The PDK used here is IHP SG13G2 with a modified .lib file: the timing, capacitance and power values were changed, while the .lef, .gds and wire RC files are unchanged. All results below are for the modified .lib, and differ from what the original PDK gives.

### src/rtl/baccarat_round_ctrl.sv
`timescale 1ns/1ps
// Baccarat round sequencer: deals the four opening cards on card_rdy, applies natural and
// third-card rules, latches the outcome lights and keeps saturating per-outcome win tallies.
module baccarat_round_ctrl #(
  parameter int SCORE_W      = 4,
  parameter int NAT_THRESH   = 8,
  parameter int STAND_THRESH = 6,
  parameter int CNT_W        = 8
) (
  input  logic               slow_clock,
  input  logic               resetb,
  input  logic               start,
  input  logic               card_rdy,
  input  logic [SCORE_W-1:0] pscore,
  input  logic [SCORE_W-1:0] dscore,
  input  logic [3:0]         pcard3,
  output logic               load_pcard1,
  output logic               load_pcard2,
  output logic               load_pcard3,
  output logic               load_dcard1,
  output logic               load_dcard2,
  output logic               load_dcard3,
  output logic               player_win_light,
  output logic               dealer_win_light,
  output logic               busy,
  output logic               round_done,
  output logic [CNT_W-1:0]   player_wins,
  output logic [CNT_W-1:0]   dealer_wins,
  output logic [CNT_W-1:0]   ties
);

  typedef enum logic [3:0] {
    S_IDLE    = 4'd0,
    S_DEAL_P1 = 4'd1,
    S_DEAL_D1 = 4'd2,
    S_DEAL_P2 = 4'd3,
    S_DEAL_D2 = 4'd4,
    S_EVAL2   = 4'd5,
    S_DEAL_P3 = 4'd6,
    S_EVAL3   = 4'd7,
    S_DEAL_D3 = 4'd8,
    S_SETTLE  = 4'd9,
    S_DONE    = 4'd10
  } state_t;

  localparam logic [SCORE_W-1:0] L_NAT   = SCORE_W'(NAT_THRESH);
  localparam logic [SCORE_W-1:0] L_STAND = SCORE_W'(STAND_THRESH);

  state_t           r_state;
  state_t           w_next;
  logic             r_pl;
  logic             r_dl;
  logic             r_done;
  logic [CNT_W-1:0] r_pw;
  logic [CNT_W-1:0] r_dw;
  logic [CNT_W-1:0] r_tw;
  logic             w_dealer_draw3;
  logic             w_state_ok;

  assign w_state_ok = (r_state <= S_DONE);

  always_ff @(posedge slow_clock) begin
    if (resetb) r_state <= S_IDLE;
    else        r_state <= w_next;
  end

  // Dealer third-card table once the player has drawn; dscore >= 7 always stands.
  always_comb begin
    w_dealer_draw3 = 1'b0;
    if (dscore <= SCORE_W'(2))
      w_dealer_draw3 = 1'b1;
    else if (dscore == SCORE_W'(3))
      w_dealer_draw3 = (pcard3 != 4'd8);
    else if (dscore == SCORE_W'(4))
      w_dealer_draw3 = (pcard3 >= 4'd2) && (pcard3 <= 4'd7);
    else if (dscore == SCORE_W'(5))
      w_dealer_draw3 = (pcard3 >= 4'd4) && (pcard3 <= 4'd7);
    else if (dscore == SCORE_W'(6))
      w_dealer_draw3 = (pcard3 >= 4'd6) && (pcard3 <= 4'd7);
  end

  always_comb begin
    w_next = r_state;
    case (r_state)
      S_IDLE:    if (start)    w_next = S_DEAL_P1;
      S_DEAL_P1: if (card_rdy) w_next = S_DEAL_D1;
      S_DEAL_D1: if (card_rdy) w_next = S_DEAL_P2;
      S_DEAL_P2: if (card_rdy) w_next = S_DEAL_D2;
      S_DEAL_D2: if (card_rdy) w_next = S_EVAL2;
      S_EVAL2: begin
        if (pscore >= L_NAT || dscore >= L_NAT) w_next = S_SETTLE;
        else if (pscore < L_STAND)              w_next = S_DEAL_P3;
        else if (dscore < L_STAND)              w_next = S_DEAL_D3;
        else                                    w_next = S_SETTLE;
      end
      S_DEAL_P3: if (card_rdy) w_next = S_EVAL3;
      S_EVAL3:   w_next = w_dealer_draw3 ? S_DEAL_D3 : S_SETTLE;
      S_DEAL_D3: if (card_rdy) w_next = S_SETTLE;
      S_SETTLE:  w_next = S_DONE;
      S_DONE:    if (start)    w_next = S_DEAL_P1;
      default:   w_next = S_IDLE;
    endcase
  end

  // Outcome is captured from the final totals on the SETTLE edge.
  always_ff @(posedge slow_clock) begin
    if (resetb) begin
      r_pl   <= 1'b0;
      r_dl   <= 1'b0;
      r_done <= 1'b0;
      r_pw   <= '0;
      r_dw   <= '0;
      r_tw   <= '0;
    end else begin
      r_done <= 1'b0;
      if (r_state == S_SETTLE) begin
        r_pl   <= (pscore >= dscore);
        r_dl   <= (dscore >= pscore);
        r_done <= 1'b1;
        if (pscore > dscore) begin
          if (r_pw != '1) r_pw <= r_pw + 1'b1;
        end else if (dscore > pscore) begin
          if (r_dw != '1) r_dw <= r_dw + 1'b1;
        end else begin
          if (r_tw != '1) r_tw <= r_tw + 1'b1;
        end
      end else if ((r_state == S_DONE && start) || !w_state_ok) begin
        r_pl <= 1'b0;
        r_dl <= 1'b0;
      end
    end
  end

  always_comb begin
    load_pcard1      = 1'b0;
    load_dcard1      = 1'b0;
    load_pcard2      = 1'b0;
    load_dcard2      = 1'b0;
    load_pcard3      = 1'b0;
    load_dcard3      = 1'b0;
    busy             = 1'b0;
    player_win_light = r_pl & w_state_ok;
    dealer_win_light = r_dl & w_state_ok;
    round_done       = r_done & w_state_ok;
    case (r_state)
      S_DEAL_P1: load_pcard1 = card_rdy;
      S_DEAL_D1: load_dcard1 = card_rdy;
      S_DEAL_P2: load_pcard2 = card_rdy;
      S_DEAL_D2: load_dcard2 = card_rdy;
      S_DEAL_P3: load_pcard3 = card_rdy;
      S_DEAL_D3: load_dcard3 = card_rdy;
      default:   ;
    endcase
    if (r_state >= S_DEAL_P1 && r_state <= S_SETTLE) busy = 1'b1;
  end

  assign player_wins = r_pw;
  assign dealer_wins = r_dw;
  assign ties        = r_tw;

endmodule

### config.mk
export PLATFORM = ihp-sg13g2
export DESIGN_NAME = baccarat_round_ctrl
export DESIGN_NICKNAME = d
export VERILOG_FILES = /design/src/rtl/baccarat_round_ctrl.sv
export SDC_FILE = /design/constraint.sdc
export NUM_CORES = 1
export LEC_CHECK = 0
export BUFFER_PORTS_ARGS = -buffer_cell sg13g2_buf_1
export CORE_MARGIN = 22
export CORE_UTILIZATION = 50
export CTS_BUF_LIST = sg13g2_buf_8
export DETAILED_ROUTE_END_ITERATION = 8
export LIB_FILES = /design/modified/sg13g2_stdcell_typ_1p20V_25C.lib
export PLACE_DENSITY = 0.8
export SLEW_MARGIN = 20
export SYNTH_ARGS = -nofsm -noshare
export SYNTH_HDL_FRONTEND = slang
export SYNTH_SLANG_ARGS = --single-unit
### constraint.sdc
create_clock -name slow_clock -period 3.31 [get_ports slow_clock]
set_input_delay 0.331 -clock slow_clock [delete_from_list [all_inputs] [get_ports slow_clock]]
set_output_delay 0.331 -clock slow_clock [all_outputs]
set_load 0.01 [all_outputs]
### ihp-sg13g2_excerpts/config.mk
# Some lines of ihp-sg13g2/config.mk
# A value set with ?= is a default, which the design's own settings replace.
export DONT_USE_CELLS += \
sg13g2_lgcp_1 \
sg13g2_sighold \
sg13g2_slgcp_1 \
sg13g2_dfrbp_2
export IO_PLACER_V ?= Metal2
export IO_PLACER_H ?= Metal3
export CORE_MARGIN ?= 17.5
export PLACE_DENSITY ?= 0.65
export MIN_ROUTING_LAYER    ?= Metal2
export MAX_ROUTING_LAYER    ?= Metal5
### ihp-sg13g2_excerpts/tech.lef
# Some lines of ihp-sg13g2/lef/sg13g2_tech.lef
LAYER Metal2
  TYPE ROUTING ;
  DIRECTION VERTICAL ;
  PITCH 0.48 ;
  WIDTH 0.20 ;
END Metal2
LAYER Metal3
  TYPE ROUTING ;
  DIRECTION HORIZONTAL ;
  PITCH 0.42 ;
  WIDTH 0.20 ;
END Metal3
LAYER Metal4
  TYPE ROUTING ;
  DIRECTION VERTICAL ;
  PITCH 0.48 ;
  WIDTH 0.20 ;
END Metal4
LAYER Metal5
  TYPE ROUTING ;
  DIRECTION HORIZONTAL ;
  PITCH 0.42 ;
  WIDTH 0.20 ;
END Metal5
# Some lines of ihp-sg13g2/lef/sg13g2_stdcell.lef
SITE CoreSite
  CLASS CORE ;
  SIZE 0.48 BY 3.78 ;
END CoreSite
### ihp-sg13g2_excerpts/setRC.tcl
# Some lines of ihp-sg13g2/setRC.tcl
# Resistance in kohm and capacitance in pF, per um of wire. Final timing uses extracted values instead.
set_layer_rc -layer Metal2 -resistance 2.53519E-03 -capacitance 1.69121E-04
set_layer_rc -layer Metal3 -resistance 1.54329E-03 -capacitance 1.82832E-04
set_layer_rc -layer Metal4 -resistance 6.31424E-04 -capacitance 1.66454E-04
set_layer_rc -layer Metal5 -resistance 6.84051E-04 -capacitance 8.57431E-05
set_wire_rc -signal -resistance 2.07259E-03 -capacitance 1.73072E-04
set_wire_rc -clock -resistance 2.48603E-03 -capacitance 1.44812E-04
### ihp-sg13g2_excerpts/modified/cells.lib
/* modified .lib (not the original values) */
/* An excerpt, not the whole library; the values are the modified ones that the flow read. It holds,
   for a selection of cell families, the type with the most instances after synthesis. Some cells of
   the worst setup path after synthesis are included. Some of that path's arcs have their delay
   table, with only the index points near the path's slews and loads. Where several tables fit an
   arc's edges, the slowest sets its delay; tables that set no delay on this path are left out.
   Further tables are examples, with their first few index points only. Other cells, attributes and
   tables are omitted. */
/* /design/modified/sg13g2_stdcell_typ_1p20V_25C.lib (modified) */
library (sg13g2_stdcell_typ_1p20V_25C) {
  delay_model : table_lookup;
  capacitive_load_unit (1,pf);
  leakage_power_unit : "1pW";
  time_unit : "1ns";
  voltage_unit : "1V";
  input_threshold_pct_fall : 50;
  input_threshold_pct_rise : 50;
  nom_voltage : 1.2;
  output_threshold_pct_fall : 50;
  output_threshold_pct_rise : 50;
  slew_lower_threshold_pct_fall : 20;
  slew_lower_threshold_pct_rise : 20;
  slew_upper_threshold_pct_fall : 80;
  slew_upper_threshold_pct_rise : 80;
  power_lut_template (POWER_7x7ds1) {
    variable_1 : input_transition_time;
    variable_2 : total_output_net_capacitance;
  }
  lu_table_template (TIMING_DELAY_7x7ds1) {
    variable_1 : input_net_transition;
    variable_2 : total_output_net_capacitance;
  }
  power_lut_template (passive_POWER_7x1ds1) {
    variable_1 : input_transition_time;
  }
  cell (sg13g2_a21oi_1) {
    area : 9.072;
    cell_leakage_power : 172.86;
    pin (Y) {
      direction : "output";
      function : "!((A1*A2)+B1)";
      max_capacitance : 0.3;
      timing () {
        related_pin : "A1";
        timing_sense : negative_unate;
        timing_type : combinational;
        cell_rise (TIMING_DELAY_7x7ds1) {
          index_1 ("0.0186, 0.0966, 0.174");
          index_2 ("0.001, 0.0234, 0.039");
          values ( \
            "0.0558231, 0.212657, 0.319796", \
            "0.0864509, 0.251283, 0.358927", \
            "0.103217, 0.283758, 0.392771" \
          );
        }
      }
      internal_power () {
        related_pin : "B1";
        rise_power (POWER_7x7ds1) {
          index_1 ("0.0186, 0.0966");
          index_2 ("0.001, 0.0234, 0.039");
          values ( \
            "0.00145515, 0.00174549, 0.00171871", \
            "0.00141658, 0.00158401, 0.00161517" \
          );
        }
      }
    }
    pin (A1) {
      direction : "input";
      capacitance : 0.00409893;
    }
    pin (A2) {
      direction : "input";
      capacitance : 0.00414731;
    }
    pin (B1) {
      direction : "input";
      capacitance : 0.00391447;
    }
  }
  cell (sg13g2_and2_1) {
    area : 9.072;
    cell_leakage_power : 173.389;
    pin (X) {
      direction : "output";
      function : "(A*B)";
      max_capacitance : 0.3;
      timing () {
        related_pin : "A";
        timing_sense : positive_unate;
        timing_type : combinational;
        cell_rise (TIMING_DELAY_7x7ds1) {
          index_1 ("0.0186, 0.0966, 0.174");
          index_2 ("0.001, 0.0234");
          values ( \
            "0.0948054, 0.193167", \
            "0.140837, 0.24059", \
            "0.171044, 0.271979" \
          );
        }
      }
    }
    pin (A) {
      direction : "input";
      capacitance : 0.00333075;
    }
    pin (B) {
      direction : "input";
      capacitance : 0.00332232;
    }
  }
  cell (sg13g2_buf_1) {
    area : 7.2576;
    cell_leakage_power : 133.484;
    pin (X) {
      direction : "output";
      function : "A";
      max_capacitance : 0.3;
    }
    pin (A) {
      direction : "input";
      capacitance : 0.00278397;
    }
  }
  cell (sg13g2_buf_2) {
    area : 9.072;
    pin (X) {
      direction : "output";
      function : "A";
      max_capacitance : 0.6;
      timing () {
        related_pin : "A";
        timing_sense : positive_unate;
        timing_type : combinational;
        cell_rise (TIMING_DELAY_7x7ds1) {
          index_1 ("0.0186, 0.0966");
          index_2 ("0.001, 0.0468");
          values ( \
            "0.0790563, 0.177945", \
            "0.131847, 0.232259" \
          );
        }
      }
    }
    pin (A) {
      direction : "input";
      capacitance : 0.00322169;
    }
  }
  cell (sg13g2_dfrbpq_1) {
    area : 48.9888;
    cell_leakage_power : 633.04;
    pin (Q) {
      direction : "output";
      function : "IQ";
      max_capacitance : 0.3;
      timing () {
        related_pin : "CLK";
        timing_sense : non_unate;
        timing_type : rising_edge;
        cell_rise (TIMING_DELAY_7x7ds1) {
          index_1 ("0.0186, 0.0966");
          index_2 ("0.001, 0.0234, 0.039");
          values ( \
            "0.175069, 0.248143, 0.296657", \
            "0.217149, 0.290866, 0.33951" \
          );
        }
      }
    }
    pin (CLK) {
      direction : "input";
      capacitance : 0.00321283;
      internal_power () {
        rise_power (passive_POWER_7x1ds1) {
          index_1 ("0.0186, 0.0966, 0.174");
          values ( \
            "0.0121515, 0.0117266, 0.0117556" \
          );
        }
      }
    }
    pin (D) {
      direction : "input";
      capacitance : 0.00164676;
    }
    pin (RESET_B) {
      direction : "input";
      capacitance : 0.00590053;
    }
    ff (IQ,IQN) {
      clear : "RESET_B'";
      clocked_on : "CLK";
      next_state : "D";
    }
  }
  cell (sg13g2_inv_1) {
    area : 5.4432;
    cell_leakage_power : 68.0435;
    pin (Y) {
      direction : "output";
      function : "!(A)";
      max_capacitance : 0.3;
      timing () {
        related_pin : "A";
        timing_sense : negative_unate;
        timing_type : combinational;
        cell_rise (TIMING_DELAY_7x7ds1) {
          index_1 ("0.0186, 0.0966");
          index_2 ("0.001, 0.0234");
          values ( \
            "0.0316696, 0.130741", \
            "0.0613434, 0.196164" \
          );
        }
      }
    }
    pin (A) {
      direction : "input";
      capacitance : 0.00435852;
    }
  }
  cell (sg13g2_mux2_1) {
    area : 18.144;
    cell_leakage_power : 342.411;
    pin (X) {
      direction : "output";
      function : "(!S*A0)+(S*A1)";
      max_capacitance : 0.3;
      timing () {
        related_pin : "S";
        timing_sense : negative_unate;
        timing_type : combinational;
        when : "(A0 * !A1)";
        cell_fall (TIMING_DELAY_7x7ds1) {
          index_1 ("0.174, 0.3294, 0.6408, 1.263");
          index_2 ("0.001, 0.0234");
          values ( \
            "0.185535, 0.248787", \
            "0.214831, 0.278172", \
            "0.25768, 0.321045", \
            "0.317028, 0.381083" \
          );
        }
      }
    }
    pin (A0) {
      direction : "input";
      capacitance : 0.00419863;
    }
    pin (A1) {
      direction : "input";
      capacitance : 0.00435576;
    }
    pin (S) {
      direction : "input";
      capacitance : 0.00762597;
    }
  }
  cell (sg13g2_nand3_1) {
    area : 9.072;
    cell_leakage_power : 93.2877;
    pin (Y) {
      direction : "output";
      function : "!(A*B*C)";
      max_capacitance : 0.3;
    }
    pin (A) {
      direction : "input";
      capacitance : 0.00348452;
    }
    pin (B) {
      direction : "input";
      capacitance : 0.00364148;
    }
    pin (C) {
      direction : "input";
      capacitance : 0.0036048;
    }
  }
  cell (sg13g2_nand4_1) {
    area : 10.8864;
    pin (Y) {
      direction : "output";
      function : "!(A*B*C*D)";
      max_capacitance : 0.3;
      timing () {
        related_pin : "D";
        timing_sense : negative_unate;
        timing_type : combinational;
        cell_rise (TIMING_DELAY_7x7ds1) {
          index_1 ("0.0186, 0.0966");
          index_2 ("0.001, 0.0234");
          values ( \
            "0.0550246, 0.161187", \
            "0.108801, 0.231771" \
          );
        }
      }
    }
    pin (A) {
      direction : "input";
      capacitance : 0.00347395;
    }
    pin (B) {
      direction : "input";
      capacitance : 0.00364251;
    }
    pin (C) {
      direction : "input";
      capacitance : 0.00366517;
    }
    pin (D) {
      direction : "input";
      capacitance : 0.0036292;
    }
  }
  cell (sg13g2_nor2_1) {
    area : 7.2576;
    cell_leakage_power : 97.8497;
    pin (Y) {
      direction : "output";
      function : "!(A+B)";
      max_capacitance : 0.3;
      internal_power () {
        related_pin : "B";
        rise_power (POWER_7x7ds1) {
          index_1 ("0.0186, 0.0966");
          index_2 ("0.001, 0.0234");
          values ( \
            "0.00203968, 0.00242118", \
            "0.00196351, 0.00218989" \
          );
        }
      }
    }
    pin (A) {
      direction : "input";
      capacitance : 0.00367922;
    }
    pin (B) {
      direction : "input";
      capacitance : 0.00353206;
    }
  }
  cell (sg13g2_nor4_1) {
    area : 10.8864;
    pin (Y) {
      direction : "output";
      function : "!(A+B+C+D)";
      max_capacitance : 0.3;
      timing () {
        related_pin : "D";
        timing_sense : negative_unate;
        timing_type : combinational;
        cell_rise (TIMING_DELAY_7x7ds1) {
          index_1 ("0.3294, 0.6408");
          index_2 ("0.001, 0.0234");
          values ( \
            "0.216188, 0.68542", \
            "0.276608, 0.841723" \
          );
        }
      }
    }
    pin (A) {
      direction : "input";
      capacitance : 0.00361397;
    }
    pin (B) {
      direction : "input";
      capacitance : 0.00363363;
    }
    pin (C) {
      direction : "input";
      capacitance : 0.00359652;
    }
    pin (D) {
      direction : "input";
      capacitance : 0.00342743;
    }
  }
  cell (sg13g2_o21ai_1) {
    area : 9.072;
    cell_leakage_power : 178.562;
    pin (Y) {
      direction : "output";
      function : "!((A1+A2)*B1)";
      max_capacitance : 0.3;
      timing () {
        related_pin : "A1";
        timing_sense : negative_unate;
        timing_type : combinational;
        cell_rise (TIMING_DELAY_7x7ds1) {
          index_1 ("0.0186, 0.0966");
          index_2 ("0.001, 0.0234");
          values ( \
            "0.090236, 0.301896", \
            "0.12872, 0.345643" \
          );
        }
      }
    }
    pin (A1) {
      direction : "input";
      capacitance : 0.00455159;
    }
    pin (A2) {
      direction : "input";
      capacitance : 0.00450981;
    }
    pin (B1) {
      direction : "input";
      capacitance : 0.004333;
    }
  }
  cell (sg13g2_or2_1) {
    area : 9.072;
    cell_leakage_power : 99.9586;
    pin (X) {
      direction : "output";
      function : "(A+B)";
      max_capacitance : 0.3;
      timing () {
        related_pin : "A";
        timing_sense : positive_unate;
        timing_type : combinational;
        cell_rise (TIMING_DELAY_7x7ds1) {
          index_1 ("0.0186, 0.0966");
          index_2 ("0.001, 0.0234");
          values ( \
            "0.0986417, 0.214097", \
            "0.163678, 0.280049" \
          );
        }
      }
    }
    pin (A) {
      direction : "input";
      capacitance : 0.00348094;
    }
    pin (B) {
      direction : "input";
      capacitance : 0.00323894;
    }
  }
  cell (sg13g2_tiehi) {
    area : 7.2576;
    cell_leakage_power : 81.2925;
    pin (L_HI) {
      direction : "output";
      function : "1";
    }
  }
  cell (sg13g2_xnor2_1) {
    area : 14.5152;
    cell_leakage_power : 210.348;
    pin (Y) {
      direction : "output";
      function : "!(A^B)";
      max_capacitance : 0.3;
      timing () {
        related_pin : "B";
        timing_sense : positive_unate;
        timing_type : combinational;
        when : "A";
        cell_fall (TIMING_DELAY_7x7ds1) {
          index_1 ("0.0186, 0.0966");
          index_2 ("0.001, 0.0234");
          values ( \
            "0.0827309, 0.187668", \
            "0.119552, 0.227264" \
          );
        }
      }
    }
    pin (A) {
      direction : "input";
      capacitance : 0.00646506;
    }
    pin (B) {
      direction : "input";
      capacitance : 0.00585156;
    }
  }
}
The following results are with the modified .lib, not the original.
Yosys cells after proc, flatten, opt, wreduce, memory -nomap -nowiden --
Cells that the tools add are included. Widths: inputs -> output; s select.
Cells by class: div/mod/pow operators 0, $mul 0, add/subtract/negate cells 3, mux-type cells 28, reduce and logical (&&, ||, !) cells 15, bitwise operators 5, equal/unequal tests 25, order comparisons 16, shift-type cells 0
Operators with widths (number):
- $pmux 4 s10 | 1
- $mux 4 | 9
- $eq 4x3->1 const B | 7
- $add 8x1->8 const B | 3
- $ne 8x8->1 const B | 3
- $mux 1 | 18
- $eq 4x2->1 const B | 3
- $eq 4x4->1 const B | 3
- $ne 2x2->1 const B | 6
- $ge 4x3->1 const B | 2
- $ge 4x4->1 | 2
- $ge 4x4->1 const B | 2
- $gt 4x4->1 | 2
- $le 4x4->1 const B | 2
- $lt 4x3->1 const B | 2
- $reduce_and 4->1 | 2
- $reduce_and 7->1 | 1
- $logic_and 1x1->1 | 5
- $eq 4x1->1 const B | 1
- $ge 4x1->1 const B | 1
- $ge 4x2->1 const B | 1
- $le 4x2->1 const B | 1
- $le 4x3->1 const B | 1
- $logic_not 4->1 | 1
- other kinds (9) | 13
Word-level totals: word-level logic and storage cells 99, bits of input ports 16, memories kept 0, memory bits (read-only) 0, memory bits (writable) 0, bits in latches 0, flip-flop bits (word level) 31

Logic depth before layout (Yosys ltp) --
depth in word-level cells 9, mapped depth 7, mapped depth without buffers 5

Worst setup path after synthesis --
Ideal clock, no wire load.
kind input-to-reg, start input port dscore[2], end register r_dw[3], in the netlist dealer_wins[3], setup time 0.137 ns, setup slack 1.507 ns, path buffers 1, arrival time 1.666 ns, stages on the path 6, cells stage by stage xnor2_1 > nand4_1 > buf_2 > nand3_1 > nor4_1 > mux2_1
Between the ends: word-level cells in the longest chain between the ends 3
RTL lines:
- start, declared | RTL line 15 | input logic [SCORE_W-1:0] dscore,
- $gt 4x4->1 | RTL line 120 | if (pscore > dscore) begin
- $not 1->1 (no source line)
- $reduce_and 4->1 (no source line) *
- end signal, assigned | RTL line 123 | if (r_dw != '1) r_dw <= r_dw + 1'b1;
- end, declared | RTL line 55 | logic [CNT_W-1:0] r_dw;
Every way passes the cells marked *; elsewhere a longest branch is shown, timed or not. A chain may end at the register's enable or synchronous reset.

Final worst setup path --
start register r_state[2], end register r_tw[2], in the netlist ties[2]
Between the ends: word-level cells in the longest chain between the ends 2
RTL lines:
- start, declared | RTL line 49 | state_t r_state;
- start signal, assigned | RTL line 64 | else r_state <= w_next;
- $eq 4x4->1 | RTL line 116 | if (r_state == S_SETTLE) begin
- $reduce_and 4->1 (no source line)
- end signal, assigned | RTL line 125 | if (r_tw != '1) r_tw <= r_tw + 1'b1;
- end, declared | RTL line 56 | logic [CNT_W-1:0] r_tw;
No other way between the ends.

Cells and area after synthesis, for the excerpt's cell types --
Cells by type:
- dfrbpq_1 | number 31, area 1518.7 um^2
- nor2_1 | number 28, area 203.2 um^2
- inv_1 | number 21, area 114.3 um^2
- a21oi_1 | number 19, area 172.4 um^2
- nand3_1 | number 15, area 136.1 um^2
- xnor2_1 | number 9, area 130.6 um^2
- o21ai_1 | number 9, area 81.6 um^2
- mux2_1 | number 8, area 145.2 um^2
- nor4_1 | number 7, area 76.2 um^2
- and2_1 | number 7, area 63.5 um^2
- buf_1 | number 7, area 50.8 um^2
- nand4_1 | number 6, area 65.3 um^2
- or2_1 | number 5, area 45.4 um^2
- buf_2 | number 3, area 27.2 um^2
- tiehi | number 1, area 7.3 um^2
- types not in the excerpt (18) | number 78, area 849.1 um^2
- all cells | number 254, area 3686.8 um^2

Cell delays on the worst setup path before layout --
Ideal clock, no wire load.
Start of the path: kind input-to-reg, input arrival 0.3310 ns
Arcs:
- xnor2_1 | timing arc B -> Y, edge in and out fall -> fall, input slew 0.0000 ns, fanout 1, output load 0.0035 pF, arc delay 0.0855 ns
- nand4_1 | timing arc D -> Y, edge in and out fall -> rise, input slew 0.0489 ns, fanout 1, output load 0.0033 pF, arc delay 0.0874 ns
- buf_2 | timing arc A -> X, edge in and out rise -> rise, input slew 0.0700 ns, fanout 9, output load 0.0362 pF, arc delay 0.1906 ns
- nand3_1 | timing arc B -> Y, edge in and out rise -> fall, input slew 0.1188 ns, fanout 7, output load 0.0245 pF, arc delay 0.3842 ns
- nor4_1 | timing arc D -> Y, edge in and out fall -> rise, input slew 0.3694 ns, fanout 1, output load 0.0077 pF, arc delay 0.3679 ns
- mux2_1 | timing arc S -> X, edge in and out rise -> fall, input slew 0.3517 ns, fanout 1, output load 0.0017 pF, arc delay 0.2198 ns
At the end point: arrival time 1.6663 ns, required time 3.1734 ns, setup slack 1.5071 ns

The following results are with the modified .lib, not the original.
==> metrics.cfg <==
[detailed_routing]
drc_errors = 0
routedWlPerCell_microns = 20.61
drt-initial-drc-count = 118
wl_microns = 7131
antenna_left = 0
vias = 1955
dr.pass1.iters = 4
via_per_inst = 5.650

[floorplan]
floorplan.initialDensity_pct = 51.89
die_y_microns = 129.9
taps = 0
core_sq_um = 7105
num_rows = 22
io_pins = 50
die_w_microns = 129.9
dieArea_sq_um = 16870

[synthesis]
netlist_area_sq_um = 3687
avgSynthCellArea_sq_um = 14.52
synth_area_leaders = dfrbpq_1 (41%), nor2_1 (5.5%), a21oi_1 (4.7%)
synth_top_cell_by_area = dfrbpq_1
synth_cells = 254
synth.top_cell.area_share_pct = 41.19
ys_seq_area_share_pct = 41.19
yosysUniqueCellTypes = 33
synth-seq-cells = 31
yosys_warnings = 1

[cells_and_area]
n_antenna_cell = 0
nets = 363
final_layout_size_suffix_gt1_share_pct = 4.335
fill_cells = 390
area_growth_pct = 21.06
utilization_pct = 62.82
layout.area.seq_sq_um = 1519
design_area_sq_um = 4463
fin_cells = 346
multiInputGateArea_sq_um = 1909

[setup_path]
reg2regPathDepth = 7
cp_slowest_cell = nor4_1
max_stage_delay_ps = 400
critPathBufInv = 2
critical_path_depth = 7
critPathArrivalTime_ps = 2300
required_ps = 3430
crit_type = flop to flop
cp-end-kind = flop
crit_family = simple AND/OR/NAND/NOR gates
cp-start-kind = flop
crit_top_cell = buf_1
crit_chain = nand2b_2 > nand3b_1 > buf_1 > buf_1 > nor4_1 > xnor2_1 > nor2_1
path_max_fanout = 8

[min_path]
hold_path_depth = 2
hold_path_class = input pin to flop

[timing]
hold_viol = 0
drv_fanout = 0
layout_setup_ws_ps = 1125
setup_viol = 0
worst_pin_slew_ps = 555.0
finalCriticalPeriod_ps = 2185
clock.fmax_ghz = 0.4576
min_period_over_period_pct = 66.02
slew_headroom_pct = 77.87
rsz0062_at_grt = no
drv_slew = 0
whs_ps = 369.8
fin_skew_ps = 2.675
tns_ps = 0

[placed_design]
globalplace.congestion = 0.5239
dp.cells = 336
post_dp_cell_area_sq_um = 4246
preCtsSetupSlack_ps = 984.0
port_buffers = 49
dpl.hpwl_microns = 5820

[cts]
cts_made_buffers = 9
postCtsSetupBuffers = 0
hold_buffers = 0
cts_resized = 0
path_clk_slew_ps = 40
max-clock-path-buffers = 2
htreeDepth = 3
cts_tree = built
clk_latency_ps = 270
cts-root-buf = buf_8
cts.sinks = 31

[grt]
antenna_found_initial = 0
grt_overflow = 0
grtUsageTotal_pct = 6.001
grt_pass1_vias = 1951
grt_max_degree = 9
grt_pass1_wl_microns = 11700

[power_and_ir_drop]
seqPwrFrac_pct = 61.9
power.total_mw = 0.9245
power_leakage_nw = 245.1
internal_power_mw = 0.7278
power_switching_mw = 0.1965
sw_frac_of_total_pct = 21.25
p_per_area_nw_per_um2 = 207.1
power_frac_clock_pct = 27.3
ir_worst_vdd_uv = 1724
power_frac_comb_pct = 10.8

[outcome]
status = completed

[run]
drv_cap = 0

## cell type report
class / instances / share of cell area [%]
inverters: 22 / 2.724
repair buffers: 65 / 10.57
clock inverters: 1 / 0.1220
multi-input cells: 187 / 42.76
clock buffers: 9 / 4.756
tie cells: 31 / 5.041
flip-flops and latches: 31 / 34.02
## layer usage
metal,part of all wire (%),GRT usage [%],wire [microns],vias to the layer above
Metal4,1.8,0,131,0
Metal5,0,0,0,-
Metal2,54,15.79,3883,866
Metal3,44,9.052,3116,31
Metal1,-,-,-,1058
## cells in the final DEF (no fill, tap or decap), types with 11 or more instances in the layout
cell and count:
buf_1 65, inv_1 22, tiehi 31, nor3_1 16, dfrbpq_1 31, nand2_1 14
nor2b_1 11, nor2_1 28, a21oi_1 19, nand3_1 15
## flip-flops by register name (all words and copies together) (netlist names)
| name | cells |
|---|---|
| dealer_wins | 8 |
| r_done | 1 |
| r_state | 4 |
| ties | 8 |
| player_wins | 8 |
| r_dl | 1 |
| r_pl | 1 |
## power by group through the flow
stage	combinational [mW]	sequential [mW]	clock, mW
floorplan	0.0802	0.575	0
global route	0.114	0.572	0.274
global placement	0.0949	0.579	0
CTS	0.0993	0.572	0.259
detailed placement	0.0989	0.579	0
finish	0.100	0.572	0.252
## synthesized netlist by cell type
library cell / instances
nor2b_1: 11
and2_1: 7
mux2_1: 8
nand4_1: 6
or3_1: 2
buf_4: 2
nor2_1: 28
nand2b_1: 4
nor4_2: 1
dfrbpq_1: 31
nand2b_2: 1
inv_1: 21
tiehi: 1
nand2_1: 14
nand3b_1: 1
and4_1: 3
buf_8: 1
o21ai_1: 9
nor3_1: 16
a22oi_1: 1
nor3_2: 3
xnor2_1: 9
nand3_1: 15
or4_1: 2
buf_1: 7
nor4_1: 7
a21oi_1: 19
a221oi_1: 5
inv_2: 1
a21o_1: 7
or2_1: 5
and3_1: 3
buf_2: 3
## cell families (layout without fill, tap and decap cells)
group                  after synthesis  in the layout  share of synthesized area, %
AND/OR/NAND/NOR                    129            129                         32.73
AO/OA/AOI/OAI                       41             41                         11.56
buffers and inverters               35             97                         6.841
flip-flops                          31             31                         41.19
XOR/XNOR                             9              9                         3.543
multiplexers                         8              8                         3.937
other                                1             31                        0.1969
## worst register-to-register path, delay by kind of cell, from the launching register on
family                 cells  stage delay (ps)
AND/OR/NAND/NOR            4             1060
buffers and inverters      2              510
flip-flops                 1              270
XOR/XNOR                   1              190
## final timing paths
kind / from / endpoint / slack, ps
max reg2reg: r_state[2]$_SDFFE_PP0P_ / ties[2]$_SDFFE_PP0P_ / 1120
min: resetb / player_wins[3]$_SDFFE_PP0P_ / 370
max: r_state[2]$_SDFFE_PP0P_ / ties[2]$_SDFFE_PP0P_ / 1120
min reg2reg: ties[3]$_SDFFE_PP0P_ / ties[3]$_SDFFE_PP0P_ / 410
(Power assumes the default switching activity.)
